This design was run with modified .lib files in place of the original ASAP7 PDK's. Gate delays, capacitances and power were changed (see the excerpt below), so these are not the results of the original ASAP7. The PDK's .lef, .gds and wire RC files are unchanged.

<file path="src/rtl/tdc_cfg_seq_pkg.sv">
// Shared state type and sizing helper for the TDC configuration sequencer.
package tdc_cfg_pkg;

  typedef enum logic [1:0] {
    ST_IDLE  = 2'd0,
    ST_SHIFT = 2'd1,
    ST_LATCH = 2'd2,
    ST_DONE  = 2'd3
  } cfg_state_t;

  // Divider counter width for a given SCLK half-period.
  function automatic int div_cnt_w(input int clk_div);
    return $clog2(clk_div + 1);
  endfunction

endpackage

</file>
<file path="src/rtl/tdc_cfg_seq_sclk_gen.sv">
// SCLK divider: rise marks the first cycle SCLK is high; fall marks the cycle
// whose closing edge drops SCLK, so the caller can launch SDO on that same edge.
module tdc_sclk_gen
  import tdc_cfg_pkg::*;
#(
  parameter int CLK_DIV = 4
) (
  input  logic clk,
  input  logic rst_n,
  input  logic run,
  output logic sclk,
  output logic rise,
  output logic fall
);

  localparam int CNT_W = div_cnt_w(CLK_DIV);
  localparam logic [CNT_W-1:0] CNT_TOP = CNT_W'(CLK_DIV - 1);

  logic [CNT_W-1:0] cnt;
  logic             wrap;

  assign wrap = run && (cnt == CNT_TOP);
  assign fall = wrap && sclk;

  always_ff @(posedge clk or negedge rst_n) begin
    if (!rst_n) begin
      cnt  <= '0;
      sclk <= 1'b0;
      rise <= 1'b0;
    end else if (!run) begin
      cnt  <= '0;
      sclk <= 1'b0;
      rise <= 1'b0;
    end else begin
      rise <= wrap && !sclk;
      if (wrap) begin
        cnt  <= '0;
        sclk <= ~sclk;
      end else begin
        cnt <= cnt + CNT_W'(1);
      end
    end
  end

endmodule

</file>
<file path="src/rtl/tdc_cfg_seq.sv">
// Serial loader for the TDC config chain: shift, latch, optional verify pass.
//   state    | meaning
//   ST_IDLE  | waiting for START
//   ST_SHIFT | clocking shadow out on SDO, capturing SDI
//   ST_LATCH | SLD high for 2*CLK_DIV cycles
//   ST_DONE  | one-cycle DONE pulse
module tdc_cfg_seq
  import tdc_cfg_pkg::*;
#(
  parameter int CFG_WIDTH = 64,
  parameter int CLK_DIV   = 4
) (
  input  logic                 CLK,
  input  logic                 RESETB,
  input  logic                 START,
  input  logic                 VERIFY,
  input  logic                 ABORT,
  input  logic [CFG_WIDTH-1:0] CFG_DATA,
  output logic                 SCLK,
  output logic                 SDO,
  input  logic                 SDI,
  output logic                 SLD,
  output logic                 BUSY,
  output logic                 DONE,
  output logic                 MISMATCH,
  output logic [CFG_WIDTH-1:0] RB_DATA
);

  localparam int IDX_W = $clog2(CFG_WIDTH);
  localparam int LAT_W = $clog2(2 * CLK_DIV);
  localparam logic [IDX_W-1:0] IDX_TOP = IDX_W'(CFG_WIDTH - 1);
  localparam logic [LAT_W-1:0] LAT_TOP = LAT_W'(2 * CLK_DIV - 1);

  cfg_state_t           state;
  logic [CFG_WIDTH-1:0] shadow;
  logic [CFG_WIDTH-1:0] cap;
  logic [IDX_W-1:0]     bit_idx;
  logic [LAT_W-1:0]     lat_cnt;
  logic                 verify_q;
  logic                 pass_q;
  logic                 sclk_run;
  logic                 sclk_rise;
  logic                 sclk_fall;

  // Dropping run on ABORT clears SCLK on the same edge the FSM returns to idle.
  assign sclk_run = (state == ST_SHIFT) && !ABORT;

  tdc_sclk_gen #(.CLK_DIV(CLK_DIV)) u_sclk_gen (
    .clk   (CLK),
    .rst_n (RESETB),
    .run   (sclk_run),
    .sclk  (SCLK),
    .rise  (sclk_rise),
    .fall  (sclk_fall)
  );

  always_ff @(posedge CLK or negedge RESETB) begin
    if (!RESETB) begin
      state    <= ST_IDLE;
      shadow   <= '0;
      cap      <= '0;
      bit_idx  <= '0;
      lat_cnt  <= '0;
      verify_q <= 1'b0;
      pass_q   <= 1'b0;
      SDO      <= 1'b0;
      SLD      <= 1'b0;
      BUSY     <= 1'b0;
      DONE     <= 1'b0;
      MISMATCH <= 1'b0;
      RB_DATA  <= '0;
    end else begin
      DONE <= 1'b0;
      if (ABORT && (state != ST_IDLE)) begin
        state <= ST_IDLE;
        SDO   <= 1'b0;
        SLD   <= 1'b0;
        BUSY  <= 1'b0;
      end else begin
        case (state)
          ST_IDLE: begin
            if (START) begin
              shadow   <= CFG_DATA;
              verify_q <= VERIFY;
              pass_q   <= 1'b0;
              MISMATCH <= 1'b0;
              bit_idx  <= IDX_TOP;
              SDO      <= CFG_DATA[CFG_WIDTH-1];
              BUSY     <= 1'b1;
              state    <= ST_SHIFT;
            end
          end
          ST_SHIFT: begin
            if (sclk_rise) cap <= {cap[CFG_WIDTH-2:0], SDI};
            if (sclk_fall) begin
              if (bit_idx == '0) begin
                SDO     <= 1'b0;
                SLD     <= 1'b1;
                lat_cnt <= LAT_TOP;
                state   <= ST_LATCH;
              end else begin
                bit_idx <= bit_idx - 1'b1;
                SDO     <= shadow[bit_idx - 1'b1];
              end
            end
          end
          ST_LATCH: begin
            if (lat_cnt == '0) begin
              SLD     <= 1'b0;
              RB_DATA <= cap;
              // Chain returns the pass-0 word, so pass 1 must read back the shadow.
              if (pass_q) MISMATCH <= (cap != shadow);
              if (verify_q && !pass_q) begin
                pass_q  <= 1'b1;
                bit_idx <= IDX_TOP;
                SDO     <= shadow[CFG_WIDTH-1];
                state   <= ST_SHIFT;
              end else begin
                BUSY  <= 1'b0;
                DONE  <= 1'b1;
                state <= ST_DONE;
              end
            end else begin
              lat_cnt <= lat_cnt - 1'b1;
            end
          end
          ST_DONE: state <= ST_IDLE;
          default: state <= ST_IDLE;
        endcase
      end
    end
  end

endmodule

</file>
<file path="config.mk">
export PLATFORM = asap7
export DESIGN_NAME = tdc_cfg_seq
export DESIGN_NICKNAME = d
export VERILOG_FILES = /design/src/rtl/tdc_cfg_seq_pkg.sv /design/src/rtl/tdc_cfg_seq_sclk_gen.sv /design/src/rtl/tdc_cfg_seq.sv
export SDC_FILE = /design/constraint.sdc
export NUM_CORES = 1
export LEC_CHECK = 0
export BC_NLDM_LIB_FILES = /design/modified/asap7sc7p5t_AO_RVT_FF_nldm_211120.lib /design/modified/asap7sc7p5t_INVBUF_RVT_FF_nldm_220122.lib /design/modified/asap7sc7p5t_OA_RVT_FF_nldm_211120.lib /design/modified/asap7sc7p5t_SIMPLE_RVT_FF_nldm_211120.lib /design/modified/asap7sc7p5t_SEQ_RVT_FF_nldm_220123.lib
export BUFFER_PORTS_ARGS = -buffer_cell BUFx4_ASAP7_75t_R
export CORE_UTILIZATION = 36
export CORNER = BC
export CTS_BUF_LIST = BUFx8_ASAP7_75t_R
export DETAILED_ROUTE_END_ITERATION = 7
export SLEW_MARGIN = 15
export SYNTH_ARGS = -nofsm -noshare
export SYNTH_HDL_FRONTEND = slang
export SYNTH_SLANG_ARGS = --single-unit
</file>
<file path="constraint.sdc">
# times in ps, capacitances in fF
create_clock -name CLK -period 590 [get_ports CLK]
set_input_delay 59 -clock CLK [delete_from_list [all_inputs] [get_ports CLK]]
set_output_delay 59 -clock CLK [all_outputs]
set_load 5 [all_outputs]
</file>
<file path="asap7_excerpts/config.mk">
# From asap7/config.mk (excerpt)
# The design's config.mk overrides what is set with ?=.
export DONT_USE_CELLS          = *x1p*_ASAP7* *xp*_ASAP7*
export DONT_USE_CELLS          += SDF* ICG*
export IO_PLACER_H             ?= M4
export IO_PLACER_V             ?= M5
export MIN_ROUTING_LAYER       ?= M2
export MIN_CLK_ROUTING_LAYER   ?= M4
export MAX_ROUTING_LAYER       ?= M7
</file>
<file path="asap7_excerpts/tech.lef">
# From asap7/lef/asap7_tech_1x_201209.lef (excerpt)
LAYER M2
  TYPE ROUTING ;
  DIRECTION HORIZONTAL ;
  WIDTH 0.018 ;
  PITCH 0.045 0.036 ;
END M2
LAYER M3
  TYPE ROUTING ;
  DIRECTION VERTICAL ;
  PITCH 0.036 ;
  WIDTH 0.018 ;
END M3
LAYER M4
  TYPE ROUTING ;
  DIRECTION HORIZONTAL ;
  PITCH 0.048 ;
  WIDTH 0.024 ;
END M4
LAYER M5
  TYPE ROUTING ;
  DIRECTION VERTICAL ;
  PITCH 0.048 ;
  WIDTH 0.024 ;
END M5
LAYER M6
  TYPE ROUTING ;
  DIRECTION HORIZONTAL ;
  PITCH 0.064 ;
  WIDTH 0.032 ;
END M6
LAYER M7
  TYPE ROUTING ;
  DIRECTION VERTICAL ;
  PITCH 0.064 ;
  WIDTH 0.032 ;
  TYPE ROUTING ;
  DIRECTION VERTICAL ;
END M7
# From asap7/lef/asap7sc7p5t_28_R_1x_220121a.lef (excerpt)
SITE asap7sc7p5t
  CLASS CORE ;
  SIZE 0.054 BY 0.270 ;
END asap7sc7p5t
</file>
<file path="asap7_excerpts/setRC.tcl">
# From asap7/setRC.tcl (excerpt)
# Resistance in kohm and capacitance in fF, per um of wire. Final timing uses extracted values instead.
set_layer_rc -layer M2 -resistance 4.62311E-02 -capacitance 1.84542E-01
set_layer_rc -layer M3 -resistance 3.63251E-02 -capacitance 1.53955E-01
set_layer_rc -layer M4 -resistance 2.03083E-02 -capacitance 1.89434E-01
set_layer_rc -layer M5 -resistance 1.93005E-02 -capacitance 1.71593E-01
set_layer_rc -layer M6 -resistance 1.18619E-02 -capacitance 1.76146E-01
set_layer_rc -layer M7 -resistance 1.25311E-02 -capacitance 1.47030E-01
set_wire_rc -signal -resistance 3.23151E-02 -capacitance 1.73323E-01
set_wire_rc -clock -resistance 5.13971E-02 -capacitance 1.44549E-01
</file>
<file path="asap7_excerpts/modified/cells.lib">
/* Modified .lib (not the original ASAP7 values) */
/* Excerpt of the modified library that the flow read. It holds, for a selection of cell families,
   the type with the most total area after synthesis of the first run. Some cells of the worst setup
   path after synthesis of the first run are included. Delay tables are given for some arcs of that
   path, cut to the rows and columns near its slews and loads. Further tables are examples, with
   their first few index points only. All files have the units and conditions of the first. Other
   cells, attributes and tables are omitted. */
/* /design/modified/asap7sc7p5t_AO_RVT_FF_nldm_211120.lib (modified) */
library (asap7sc7p5t_AO_RVT_FF_nldm_211120) {
  delay_model : table_lookup;
  capacitive_load_unit (1,ff);
  leakage_power_unit : "1pW";
  time_unit : "1ps";
  voltage_unit : "1V";
  nom_voltage : 0.77;
  lu_table_template (delay_template_7x7_x1) {
    variable_1 : input_net_transition;
    variable_2 : total_output_net_capacitance;
  }
  cell (AO21x1_ASAP7_75t_R) {
    area : 0.08748;
    leakage_power () {
      value : 48.3889;
    }
    pin (Y) {
      direction : output;
      function : "(A1 * A2) + (B)";
      timing () {
        related_pin : "A2";
        timing_sense : positive_unate;
        timing_type : combinational;
        cell_fall (delay_template_7x7_x1) {
          index_1 ("10, 20");
          index_2 ("0.72, 1.44");
          values ( \
            "29.3428, 33.6025", \
            "34.4571, 38.7765" \
          );
        }
      }
    }
    pin (A1) {
      direction : input;
      capacitance : 0.830811;
    }
    pin (A2) {
      direction : input;
      capacitance : 0.849792;
    }
    pin (B) {
      direction : input;
      capacitance : 0.85018;
    }
  }
}
/* /design/modified/asap7sc7p5t_INVBUF_RVT_FF_nldm_220122.lib (modified) */
library (asap7sc7p5t_INVBUF_RVT_FF_nldm_211120) {
  lu_table_template (delay_template_7x7_x1) {
    variable_1 : input_net_transition;
    variable_2 : total_output_net_capacitance;
  }
  cell (BUFx2_ASAP7_75t_R) {
    area : 0.0729;
    leakage_power () {
      value : 55.6663;
    }
    pin (Y) {
      direction : output;
      function : "A";
    }
    pin (A) {
      direction : input;
      capacitance : 0.744384;
    }
  }
  cell (BUFx3_ASAP7_75t_R) {
    area : 0.08748;
    pin (Y) {
      direction : output;
      function : "A";
      timing () {
        related_pin : "A";
        timing_sense : positive_unate;
        timing_type : combinational;
        cell_fall (delay_template_7x7_x1) {
          index_1 ("20, 40, 80");
          index_2 ("2.88, 5.76, 11.52, 23.04");
          values ( \
            "21.9927, 25.2232, 30.95, 41.7583", \
            "27.6003, 30.974, 36.8135, 47.6731", \
            "35.4602, 39.026, 45.0025, 55.9456" \
          );
        }
      }
    }
    pin (A) {
      direction : input;
      capacitance : 0.894632;
    }
  }
  cell (INVx1_ASAP7_75t_R) {
    area : 0.04374;
    leakage_power () {
      value : 14.025;
    }
    pin (Y) {
      direction : output;
      function : "!A";
    }
    pin (A) {
      direction : input;
      capacitance : 0.724739;
    }
  }
  cell (INVx2_ASAP7_75t_R) {
    area : 0.05832;
    pin (Y) {
      direction : output;
      function : "!A";
      timing () {
        related_pin : "A";
        timing_sense : negative_unate;
        timing_type : combinational;
        cell_fall (delay_template_7x7_x1) {
          index_1 ("80, 160, 320");
          index_2 ("2.88, 5.76, 11.52");
          values ( \
            "29.9845, 44.3483, 66.4695", \
            "37.1909, 56.4147, 85.5861", \
            "44.5981, 70.6226, 109.819" \
          );
        }
      }
    }
    pin (A) {
      direction : input;
      capacitance : 1.39968;
    }
  }
}
/* /design/modified/asap7sc7p5t_OA_RVT_FF_nldm_211120.lib (modified) */
library (asap7sc7p5t_OA_RVT_FF_nldm_211120) {
  lu_table_template (delay_template_7x7_x1) {
    variable_1 : input_net_transition;
    variable_2 : total_output_net_capacitance;
  }
  power_lut_template (power_template_7x7_x1) {
    variable_1 : input_transition_time;
    variable_2 : total_output_net_capacitance;
  }
  cell (OA21x2_ASAP7_75t_R) {
    area : 0.10206;
    leakage_power () {
      value : 74.5876;
    }
    pin (Y) {
      direction : output;
      function : "(A1 * B) + (A2 * B)";
      internal_power () {
        related_pin : "B";
        when : "(!A1 * A2)";
        rise_power (power_template_7x7_x1) {
          index_1 ("5, 10, 20");
          index_2 ("1.44, 2.88");
          values ( \
            "0.351549, 0.367818", \
            "0.341996, 0.357186", \
            "0.334296, 0.345165" \
          );
        }
      }
    }
    pin (A1) {
      direction : input;
      capacitance : 0.772946;
    }
    pin (A2) {
      direction : input;
      capacitance : 0.810612;
    }
    pin (B) {
      direction : input;
      capacitance : 0.795401;
    }
  }
  cell (OAI21x1_ASAP7_75t_R) {
    area : 0.11664;
    pin (Y) {
      direction : output;
      function : "(!A1 * !A2) + (!B)";
      timing () {
        related_pin : "A1";
        timing_sense : negative_unate;
        timing_type : combinational;
        cell_rise (delay_template_7x7_x1) {
          index_1 ("10, 20, 40, 80");
          index_2 ("0.72, 1.44, 2.88");
          values ( \
            "11.0467, 13.3286, 17.8278", \
            "14.0867, 16.9091, 21.7286", \
            "18.2204, 21.8917, 28.0773", \
            "24.0824, 28.8292, 36.913" \
          );
        }
      }
    }
    pin (A1) {
      direction : input;
      capacitance : 1.54901;
    }
    pin (A2) {
      direction : input;
      capacitance : 1.34865;
    }
    pin (B) {
      direction : input;
      capacitance : 1.72361;
    }
  }
}
/* /design/modified/asap7sc7p5t_SIMPLE_RVT_FF_nldm_211120.lib (modified) */
library (asap7sc7p5t_SIMPLE_RVT_FF_nldm_250407) {
  lu_table_template (delay_template_7x7) {
    variable_1 : input_net_transition;
    variable_2 : total_output_net_capacitance;
  }
  power_lut_template (power_template_7x7) {
    variable_1 : input_transition_time;
    variable_2 : total_output_net_capacitance;
  }
  cell (AND2x2_ASAP7_75t_R) {
    area : 0.08748;
    cell_leakage_power : 60.3171;
    leakage_power () {
      value : 60.3171;
    }
    pin (Y) {
      direction : output;
      function : "(A * B)";
      timing () {
        related_pin : "A";
        timing_sense : positive_unate;
        timing_type : combinational;
        cell_rise (delay_template_7x7) {
          index_1 ("5, 10, 20");
          index_2 ("1.44, 2.88, 5.76");
          values ( \
            "20.2305, 23.6946, 29.6701", \
            "21.5809, 25.0416, 31.0093", \
            "23.9907, 27.4699, 33.4552" \
          );
        }
      }
    }
    pin (A) {
      direction : input;
      capacitance : 0.531595;
    }
    pin (B) {
      direction : input;
      capacitance : 0.54239;
    }
  }
  cell (NAND2x1_ASAP7_75t_R) {
    area : 0.08748;
    cell_leakage_power : 50.3857;
    leakage_power () {
      value : 50.3857;
    }
    pin (Y) {
      direction : output;
      function : "(!A) + (!B)";
      timing () {
        related_pin : "A";
        timing_sense : negative_unate;
        timing_type : combinational;
        cell_rise (delay_template_7x7) {
          index_1 ("5, 10, 20");
          index_2 ("0.72, 1.44, 2.88");
          values ( \
            "10.7018, 13.4649, 18.836", \
            "12.9637, 15.7433, 21.151", \
            "16.9661, 20.2734, 25.8943" \
          );
        }
      }
    }
    pin (A) {
      direction : input;
      capacitance : 1.33794;
    }
    pin (B) {
      direction : input;
      capacitance : 1.33988;
    }
  }
  cell (NOR2x1_ASAP7_75t_R) {
    area : 0.08748;
    cell_leakage_power : 17.8904;
    leakage_power () {
      value : 17.8904;
    }
    pin (Y) {
      direction : output;
      function : "(!A * !B)";
      timing () {
        related_pin : "A";
        timing_sense : negative_unate;
        timing_type : combinational;
        cell_rise (delay_template_7x7) {
          index_1 ("5, 10, 20");
          index_2 ("0.72, 1.44, 2.88");
          values ( \
            "8.16867, 10.443, 14.8912", \
            "9.63594, 11.9828, 16.4533", \
            "11.5263, 14.3244, 19.2918" \
          );
        }
      }
    }
    pin (A) {
      direction : input;
      capacitance : 1.12212;
    }
    pin (B) {
      direction : input;
      capacitance : 1.13732;
    }
  }
  cell (OR4x1_ASAP7_75t_R) {
    area : 0.10206;
    cell_leakage_power : 51.2176;
    leakage_power () {
      value : 51.2176;
    }
    pin (Y) {
      direction : output;
      function : "(A) + (B) + (C) + (D)";
      timing () {
        related_pin : "A";
        timing_sense : positive_unate;
        timing_type : combinational;
        cell_rise (delay_template_7x7) {
          index_1 ("5, 10");
          index_2 ("0.72, 1.44");
          values ( \
            "14.4995, 17.4933", \
            "16.5712, 19.5686" \
          );
        }
      }
    }
    pin (A) {
      direction : input;
      capacitance : 0.643791;
    }
    pin (B) {
      direction : input;
      capacitance : 0.601372;
    }
    pin (C) {
      direction : input;
      capacitance : 0.600087;
    }
    pin (D) {
      direction : input;
      capacitance : 0.617834;
    }
  }
  cell (TIEHIx1_ASAP7_75t_R) {
    area : 0.04374;
    cell_leakage_power : 0.458368;
    leakage_power () {
      value : 0.458368;
    }
    pin (H) {
      direction : output;
      function : "1";
    }
  }
  cell (XOR2x2_ASAP7_75t_R) {
    area : 0.16038;
    cell_leakage_power : 100.941;
    leakage_power () {
      value : 100.941;
    }
    pin (Y) {
      direction : output;
      function : "(A * !B) + (!A * B)";
      timing () {
        related_pin : "A";
        timing_sense : non_unate;
        timing_type : combinational;
        cell_rise (delay_template_7x7) {
          index_1 ("5, 10, 20");
          index_2 ("1.44, 2.88, 5.76");
          values ( \
            "29.808, 33.1441, 38.823", \
            "31.7015, 35.0429, 40.7206", \
            "34.9945, 38.3386, 44.02" \
          );
        }
      }
      internal_power () {
        related_pin : "B";
        rise_power (power_template_7x7) {
          index_1 ("5, 10");
          index_2 ("1.44, 2.88, 5.76");
          values ( \
            "1.7984, 1.81718, 1.84817", \
            "1.78137, 1.80395, 1.82847" \
          );
        }
      }
    }
    pin (A) {
      direction : input;
      capacitance : 1.11533;
    }
    pin (B) {
      direction : input;
      capacitance : 1.21155;
    }
  }
}
/* /design/modified/asap7sc7p5t_SEQ_RVT_FF_nldm_220123.lib (modified) */
library (asap7sc7p5t_SEQ_RVT_FF_nldm_220123) {
  lu_table_template (delay_template_7x7) {
    variable_1 : input_net_transition;
    variable_2 : total_output_net_capacitance;
  }
  power_lut_template (passive_power_template_7x1) {
    variable_1 : input_transition_time;
  }
  cell (DFFASRHQNx1_ASAP7_75t_R) {
    area : 0.37908;
    leakage_power () {
      value : 116.309;
    }
    pin (QN) {
      direction : output;
      function : "IQN";
      timing () {
        related_pin : "CLK";
        timing_sense : non_unate;
        timing_type : rising_edge;
        cell_rise (delay_template_7x7) {
          index_1 ("5, 10");
          index_2 ("5.76, 11.52");
          values ( \
            "97.4111, 126.057", \
            "100.066, 128.776" \
          );
        }
      }
    }
    pin (CLK) {
      direction : input;
      capacitance : 0.452837;
      internal_power () {
        when : "(!D * !RESETN * !SETN * !QN)";
        rise_power (passive_power_template_7x1) {
          index_1 ("5, 10, 20");
          values ( \
            "0.50175, 0.49449, 0.487458" \
          );
        }
      }
    }
    pin (D) {
      direction : input;
      capacitance : 0.561086;
    }
    pin (RESETN) {
      direction : input;
      capacitance : 0.722618;
    }
    pin (SETN) {
      direction : input;
      capacitance : 1.04801;
    }
    ff (IQN,IQNN) {
      clear : "!SETN";
      clocked_on : "CLK";
      next_state : "!D";
      preset : "!RESETN";
    }
  }
}
</file>
(results with the modified .lib)
# The excerpt's cells in the synthesized netlist of the first run
# cell n total_area_um2
set synth_cell_usage {}
lappend synth_cell_usage {DFFASRHQNx1 215 81.502}
lappend synth_cell_usage {OA21x2 89 9.083}
lappend synth_cell_usage {XOR2x2 52 8.340}
lappend synth_cell_usage {NAND2x1 90 7.873}
lappend synth_cell_usage {AO21x1 86 7.523}
lappend synth_cell_usage {AND2x2 77 6.736}
lappend synth_cell_usage {NOR2x1 56 4.899}
lappend synth_cell_usage {INVx1 105 4.593}
lappend synth_cell_usage {BUFx2 49 3.572}
lappend synth_cell_usage {OR4x1 15 1.531}
lappend synth_cell_usage {BUFx3 2 0.175}
lappend synth_cell_usage {INVx2 2 0.117}
lappend synth_cell_usage {OAI21x1 1 0.117}
lappend synth_cell_usage {TIEHIx1 1 0.044}
lappend synth_cell_usage {{types not in the excerpt (22)} 177 21.097}
lappend synth_cell_usage {total 1017 157.202}

# Slew, load and delay along the worst setup path after synthesis of the first run
# OpenSTA, ideal clock, no wires.
dict set report synth_launch {
  kind {reg2reg}
  launch_clk_at_ps 0.0
}
# cell pins edge_in_out input_slew_ps load_cap_fF cell_delay_ps
set synth_path_arcs {}
lappend synth_path_arcs {DFFASRHQNx1 {CLK to QN} {rise to rise} 0.0 6.20 97.0}
lappend synth_path_arcs {INVx2 {A to Y} {rise to fall} 80.6 3.08 31.1}
lappend synth_path_arcs {BUFx3 {A to Y} {fall to fall} 42.0 7.89 33.5}
lappend synth_path_arcs {AO21x1 {A1 to Y} {fall to fall} 20.4 0.85 37.6}
lappend synth_path_arcs {AO21x1 {A2 to Y} {fall to fall} 17.8 0.65 32.9}
lappend synth_path_arcs {AO32x1 {B1 to Y} {fall to fall} 15.0 0.71 45.8}
lappend synth_path_arcs {OA211x2 {A2 to Y} {fall to fall} 18.0 0.85 30.1}
lappend synth_path_arcs {AO21x1 {B to Y} {fall to fall} 11.8 1.53 37.3}
lappend synth_path_arcs {OAI21x1 {A1 to Y} {fall to rise} 21.8 0.56 13.8}
dict set report synth_capture {
  t_arrival_ps 359.1
  required_time_ps 563.0
  slack_ps 203.9
}

(results with the modified .lib)
==> results.sh, run 1 <==
export IMPL_run_status="completed"
export IMPL_layout_nets=1431
export IMPL_min_from="CFG_DATA[22]"
export IMPL_post_dp_cell_area_sq_um=183
export IMPL_cts_root_buffer="BUFx8_ASAP7_75t_R"
export IMPL_finalWorstPathRequiredPeriod_ps=466
export IMPL_gr_total_overflow=0
export IMPL_io_pins=140
export IMPL_area_enclosed_by_the_die_boundary_sq_um=524
export IMPL_fin_clk_skew_ps=4.91
export IMPL_timing_rr_start="bit_idx[1]$_DFFE_PN0P_"
export IMPL_route_detailed_vias_per_inst=6.94
export IMPL_placementRows=77
export IMPL_ys_warnings_count=1
export IMPL_antenna_cells=0
export IMPL_hold_path_class="in -> reg"
export IMPL_maxCapViolations=0
export IMPL_clk_insertion_delay_late_ps=78
export IMPL_sequential_fraction_of_the_synthesis_area=0.518
export IMPL_synth_lib_cells_used_distinct=36
export IMPL_number_of_slew_limit_violations_in_the_final_report=0
export IMPL_grtUsageTotal=0.0848
export IMPL_first_pass_iters=4
export IMPL_io_buffer_count=139
export IMPL_post_route_cells_drive_above_1_share=0.336
export IMPL_initial_utilization=0.363
export IMPL_syn2layout_area_growth_pct=20.1
export IMPL_post_synth_cell_area_avg_sq_um=0.155
export IMPL_cts_buffers_inserted=21
export IMPL_number_of_endpoints_with_negative_hold_slack_in_the_final_report=0
export IMPL_chipHeight_um=22.9
export IMPL_drt_antenna_violating_nets=0
export IMPL_hpwlAfterDp_mm=2.82
export IMPL_path_class="reg -> reg"
export IMPL_drc=0
export IMPL_timing_critical_path_to_type="register"
export IMPL_place_gp_congestion=0.580
export IMPL_finalSetupViolCount=0
export IMPL_sequential_cell_area_sq_um=81.5
export IMPL_via_count_of_the_first_global_routing_pass=9442
export IMPL_grt_pass1_wl_mm=5.62
export IMPL_core_area_sq_um=433
export IMPL_clkSinkCount=215
export IMPL_routedWlPerCell_um=2.44
export IMPL_worst_slew_pin_slew_ps=223
export IMPL_nFillCells=2225
export IMPL_worstPathArrival_ps=520
export IMPL_postCtsSetupRepairBufs=0
export IMPL_synth_cell_area_sq_um=157
export IMPL_power_density_mw_per_mm2=13100
export IMPL_cts_htree_levels=1
export IMPL_multi_input_comb_area_sq_um=67.1
export IMPL_clk_transition_reported_paths_ps=16
export IMPL_clockBufferDepth=3
export IMPL_cp_start_kind="register"
export IMPL_final_min_period_over_clock_period=0.791
export IMPL_starting_drt_drc_count=286
export IMPL_worst_ep_required_time_ps=644
export IMPL_grt_max_degree=123
export IMPL_maximum_clock_rate_mhz=2140
export IMPL_most_frequent_cells_in_the_layout="215 x DFFASRHQNx1_ASAP7_75t_R, 215 x TIEHIx1_ASAP7_75t_R, 138 x BUFx4_ASAP7_75t_R"
export IMPL_detailroute_via_count=10600
export IMPL_crit_path_start="bit_idx[1]$_DFFE_PN0P_"
export IMPL_ys_seq_elements=215
export IMPL_worst_slew_margin_rel=0.302
export IMPL_worst_path_max_fanout=12
export IMPL_finalWirelength_mm=3.73
export IMPL_ir_worst_vdd_uv=3220
export IMPL_power_leakage_uw=0.0648
export IMPL_cts_tree="done"
export IMPL_die_w_um=22.9
export IMPL_total_negative_slack_for_setup_checks_ps=0
export IMPL_area_of_all_placed_cells_without_fillers_sq_um=189
export IMPL_rsz0062_at_grt="no"
export IMPL_cells_after_synthesis=1017
cell usage after synthesis (all sizes together):
master | n | area, sq um
AO22 | 7 | 0.919
TIEHI | 1 | 0.0437
AND5 | 1 | 0.117
NOR3 | 1 | 0.160
AO221 | 7 | 1.02
AOI22 | 4 | 0.583
OA211 | 12 | 1.40
NOR2 | 56 | 4.90
OA21 | 89 | 9.08
NAND2 | 90 | 7.87
BUF | 54 | 4.18
XNOR2 | 5 | 0.802
OR2 | 13 | 1.14
AND3 | 21 | 1.84
OR3 | 7 | 0.612
OR5 | 6 | 0.700
OA22 | 13 | 1.90
XOR2 | 52 | 8.34
OA222 | 5 | 0.875
AND2 | 78 | 6.88
OAI21 | 1 | 0.117
AO32 | 5 | 0.583
AOI211 | 1 | 0.175
INV | 107 | 4.71
NAND3 | 1 | 0.160
AND4 | 4 | 0.408
AOI21 | 54 | 6.30
AO21 | 87 | 7.63
OAI22 | 5 | 0.729
OR4 | 15 | 1.53
DFFASRHQN | 215 | 81.5
report_power, final:
group	total, uW	leakage, uW	internal (uW)	switching, uW
Clock	364	0.00221	181	183
Sequential	1140	0.0150	978	163
Combinational	976	0.0476	571	405
Total	2480	0.0648	1730	751
worst max-delay path: stages (launching register included):
cell and delay, ps:
DFFASRHQNx1_ASAP7_75t_R 105, INVx2_ASAP7_75t_R 76, NAND2x1_ASAP7_75t_R 71, OA222x2_ASAP7_75t_R 54, AO221x1_ASAP7_75t_R 47, OA211x2_ASAP7_75t_R 35
OR4x1_ASAP7_75t_R 41, OAI21x1_ASAP7_75t_R 13
per-layer routing:
metal | vias to the layer above | wire length (um) | track usage
M5 | 2 | 112 | 0.0165
M1 | 3832 | - | -
M6 | 0 | 1 | 0
M3 | 627 | 1860 | 0.175
M7 | - | 0 | 0
M4 | 113 | 316 | 0.0219
M2 | 6025 | 1440 | 0.201
registers in the layout, indices dropped and copies added, names as in the netlist, 2 cells and up:
register / cells
lat_cnt: 3
cap: 64
u_sclk_gen.cnt: 3
bit_idx: 6
shadow: 64
RB_DATA: 64
state: 2
metrics by stage:
step | hold slack (ps) | instances | worst slack, ps | utilization | power [uW]
after detailed placement | 76.8 | 1484 | 128 | 0.422 | 2130
after global placement | 75.2 | 1484 | 134 | 0.422 | 2130
after global routing | 2.46 | 1527 | 108 | 0.436 | 2540
after CTS | 2.72 | 1523 | 124 | 0.433 | 2490
after floorplan | 29.6 | 1231 | 204 | - | 1920
final | 6.46 | 1527 | 124 | 0.436 | 2480
final cells by class:
type,count,share of cell area
clock buffer,21,0.0195
inverter,107,0.0249
multi-input combinational,640,0.356
timing repair buffer,161,0.0908
clock inverter,14,0.00394
tap,154,0.0238
tie,215,0.0498
sequential,215,0.432
repair_timing:
action | in CTS | in global routing
endpoints found under the hold margin | 15 | 10
gates resized for setup | 0 | 0
hold buffers | 4 | 2
path summary, 6_finish.rpt:
path,endpoint,slack (ps),depth (start not counted)
max,SDO$_DFFE_PN0P_,124,7
min,shadow[22]$_DFFE_PN0P_,6,2
max reg2reg,SDO$_DFFE_PN0P_,124,7
min reg2reg,u_sclk_gen.rise$_DFF_PN0_,76,1
max in group asynchronous,shadow[36]$_DFFE_PN0P_,428,6
min in group asynchronous,lat_cnt[1]$_DFFE_PN0P_,10,4
kinds of logic (layout without fill, tap and decap cells):
| family | Yosys count | count (layout) | share of synthesized area |
|---|---|---|---|
| other | 1 | 215 | 0.000278 |
| and+or+nand+nor | 293 | 293 | 0.167 |
| DFF | 215 | 215 | 0.518 |
| AOI/OAI and AO/OA | 290 | 290 | 0.199 |
| xor gates and xnor gates | 57 | 57 | 0.0582 |
| buffers and inverters | 161 | 303 | 0.0566 |
No activity file was read; power rests on OpenSTA's default activity.
==> inputs of run 2 (changes only) <==
==> constraint.sdc (replaced) <==
# times in ps, capacitances in fF
create_clock -name CLK -period 380 [get_ports CLK]
set_input_delay 38 -clock CLK [delete_from_list [all_inputs] [get_ports CLK]]
set_output_delay 38 -clock CLK [all_outputs]
set_load 5 [all_outputs]
(results with the modified .lib)
==> run 2 against run 1 <==
Cell area grew 10%. Largest power group is now combinational cells. Highest routed layer is now M5. Wire length up 9.8%. Global-route usage is 0.82 points higher. Cell count grew 16%. Utilization grew 4.6 points. Clock power is 64% higher. Critical endpoint unchanged. Die area is the same. First-iteration DRC count fell by 3.1%. Register-to-register slack worse by 120 ps. Worst hold slack got worse by 3.1 ps. Sequential power rose by 49%. Sequential share of layout area decreased by 4.1 points.
==> results.sh, run 2 (same netlist as run 1, synthesis figures left out) <==
export IMPL_route_detailed_vias_per_inst=6.63
export IMPL_run_status="completed"
export IMPL_worst_slew_margin_rel=0.547
export IMPL_timing_hold_worst_endpoint="shadow[47]$_DFFE_PN0P_"
export IMPL_routedWlPerCell_um=2.31
export IMPL_finalWirelength_mm=4.09
export IMPL_chipHeight_um=22.9
export IMPL_crit_path_max_incr_delay_ps=97
export IMPL_regToRegSetupSlack_ps=1
export IMPL_worst_r2r_path_depth=8
export IMPL_starting_drt_drc_count=277
export IMPL_timing_rr_start="bit_idx[2]$_DFFE_PN0P_"
export IMPL_io_buffer_count=139
export IMPL_worst_path_max_fanout=7
export IMPL_area_enclosed_by_the_die_boundary_sq_um=524
export IMPL_core_area_sq_um=433
export IMPL_timing_critical_path_to_type="register"
export IMPL_min_from="CFG_DATA[47]"
export IMPL_io_pins=140
export IMPL_number_of_endpoints_with_negative_hold_slack_in_the_final_report=0
export IMPL_worst_slew_pin_slew_ps=145
export IMPL_final_instance_count_excl_fill=1768
export IMPL_reg_largest_list="RB_DATA: 64 flops, cap: 64 flops, shadow: 64 flops"
export IMPL_maximum_clock_rate_mhz=2640
export IMPL_power_leakage_uw=0.0762
export IMPL_detailroute_via_count=11700
export IMPL_hpwlAfterDp_mm=3.13
export IMPL_wl_m4_um=347
export IMPL_placementRows=77
export IMPL_die_w_um=22.9
export IMPL_wl_m3_mm=2.07
export IMPL_clkSinkCount=215
export IMPL_initial_utilization=0.363
export IMPL_rsz0062_at_grt="yes"
export IMPL_nFillCells=2237
export IMPL_first_pass_iters=4
export IMPL_r2r_endpoint="SDO$_DFFE_PN0P_"
export IMPL_cts_tree="done"
export IMPL_cts_htree_levels=1
export IMPL_syn2layout_area_growth_pct=32.7
export IMPL_drt_antenna_violating_nets=0
export IMPL_critPathTopFamily="compound AO/OA/AOI/OAI gates"
export IMPL_cts_buffers_inserted=22
export IMPL_fin_clk_skew_ps=5.90
export IMPL_grt_pass1_wl_mm=6.13
export IMPL_finalSetupViolCount=0
export IMPL_post_route_cells_drive_above_1_share=0.436
export IMPL_final_min_period_over_clock_period=0.996
export IMPL_hold_path_depth=3
export IMPL_buffering_stage_count_on_the_worst_path_with_inverters_included=1
export IMPL_wl_m2_mm=1.57
export IMPL_place_inst=1623
export IMPL_antenna_cells=0
export IMPL_number_of_slew_limit_violations_in_the_final_report=0
export IMPL_top_signal_layer_used="M5"
export IMPL_via_count_of_the_first_global_routing_pass=10600
export IMPL_grtUsageTotal=0.0930
export IMPL_gr_total_overflow=0
export IMPL_path_class="reg -> reg"
export IMPL_cp_start_kind="register"
export IMPL_finalWorstPathRequiredPeriod_ps=379
export IMPL_hold_path_class="in -> reg"
export IMPL_slowest_stage="DFFASRHQNx1_ASAP7_75t_R"
export IMPL_worstPathArrival_ps=432
export IMPL_layout_core_utilization=0.481
export IMPL_maxCapViolations=0
export IMPL_power_density_mw_per_mm2=19700
export IMPL_drc=0
export IMPL_clk_insertion_delay_late_ps=79
export IMPL_worst_ep_required_time_ps=434
export IMPL_cts_root_buffer="BUFx8_ASAP7_75t_R"
export IMPL_ir_worst_vdd_uv=4610
export IMPL_clk_transition_reported_paths_ps=15
export IMPL_most_frequent_cells_in_the_layout="215 x DFFASRHQNx1_ASAP7_75t_R, 215 x TIEHIx1_ASAP7_75t_R, 143 x BUFx3_ASAP7_75t_R"
export IMPL_clockBufferDepth=3
export IMPL_total_negative_slack_for_setup_checks_ps=0
export IMPL_cell_breakdown_of_the_critical_path="BUFx5, NOR2x1, AO32x1, AO21x1, OR2x2, OA211x2, OR4x1, OAI21x1"
export IMPL_place_gp_congestion=0.625
export IMPL_grt_max_degree=74
export IMPL_layout_nets=1670
-- run 2: cell count changes in the layout (fill, tap and decap cells not counted), sizes merged --
cell	delta
INV	+1
BUF	+240
-- run 2: worst max path at each step --
stage	slack, ps	depth (start not counted)	start	end
after CTS	2	7	bit_idx[2]$_DFFE_PN0P_	SDO$_DFFE_PN0P_
after floorplan	-4	8	bit_idx[1]$_DFFE_PN0P_	SDO$_DFFE_PN0P_
after global routing	-9	8	bit_idx[2]$_DFFE_PN0P_	SDO$_DFFE_PN0P_
after detailed placement	1	8	bit_idx[2]$_DFFE_PN0P_	SDO$_DFFE_PN0P_
after global placement	3	7	bit_idx[2]$_DFFE_PN0P_	SDO$_DFFE_PN0P_
final	1	8	bit_idx[2]$_DFFE_PN0P_	SDO$_DFFE_PN0P_
-- run 2: metal layers --
metal / track usage / up-vias
M1: - / 4312
M2: 0.221 / 6643
M3: 0.194 / 664
M4: 0.0208 / 109
M5: 0.0170 / 0
M6: 0 / 0
M7: 0 / -
-- run 2: timing repair --
action | in CTS | in global routing
hold endpoints to repair | 171 | 4
hold buffers | 97 | 4
setup endpoints to repair | 1 | 1
setup buffers | 6 | 0
-- run 2: layout make-up --
cell class	count	area, sq um	share of cell area
Sequential cell	215	81.5	0.391
Multi-Input combinational cell	640	67.1	0.322
Timing Repair Buffer	399	36.5	0.175
Tie cell	215	9.40	0.0451
Inverter	107	4.74	0.0227
Tap cell	154	4.49	0.0215
Clock buffer	23	4.02	0.0193
Clock inverter	15	0.773	0.00371
-- run 2: power breakdown --
group          internal (uW)  total, uW  switching, uW
clock network            306        597            291
registers               1520       1700            178
logic                   1050       1810            762
total                   2870       4100           1230
-- run 2: per-stage QoR --
| stage | instance area, sq um | setup slack [ps] | power, uW | hold WS [ps] |
|---|---|---|---|---|
| final | 209 | 1.49 | 4100 | 3.35 |
| after global routing | 209 | -8.57 | 4200 | 0.0553 |
| after CTS | 208 | 2.28 | 4100 | 0.0291 |
| after detailed placement | 196 | 1.45 | 3490 | 57.3 |
| after global placement | 196 | 2.73 | 3490 | 59.0 |
| after floorplan | 167 | -4.36 | 2980 | 8.59 |
-- run 2: worst reg2reg max path, stage delays in order (launching register included) --
cell	delay, ps
DFFASRHQNx1_ASAP7_75t_R	97
BUFx5_ASAP7_75t_R	39
NOR2x1_ASAP7_75t_R	19
AO32x1_ASAP7_75t_R	54
AO21x1_ASAP7_75t_R	36
OR2x2_ASAP7_75t_R	25
OA211x2_ASAP7_75t_R	26
OR4x1_ASAP7_75t_R	43
OAI21x1_ASAP7_75t_R	15
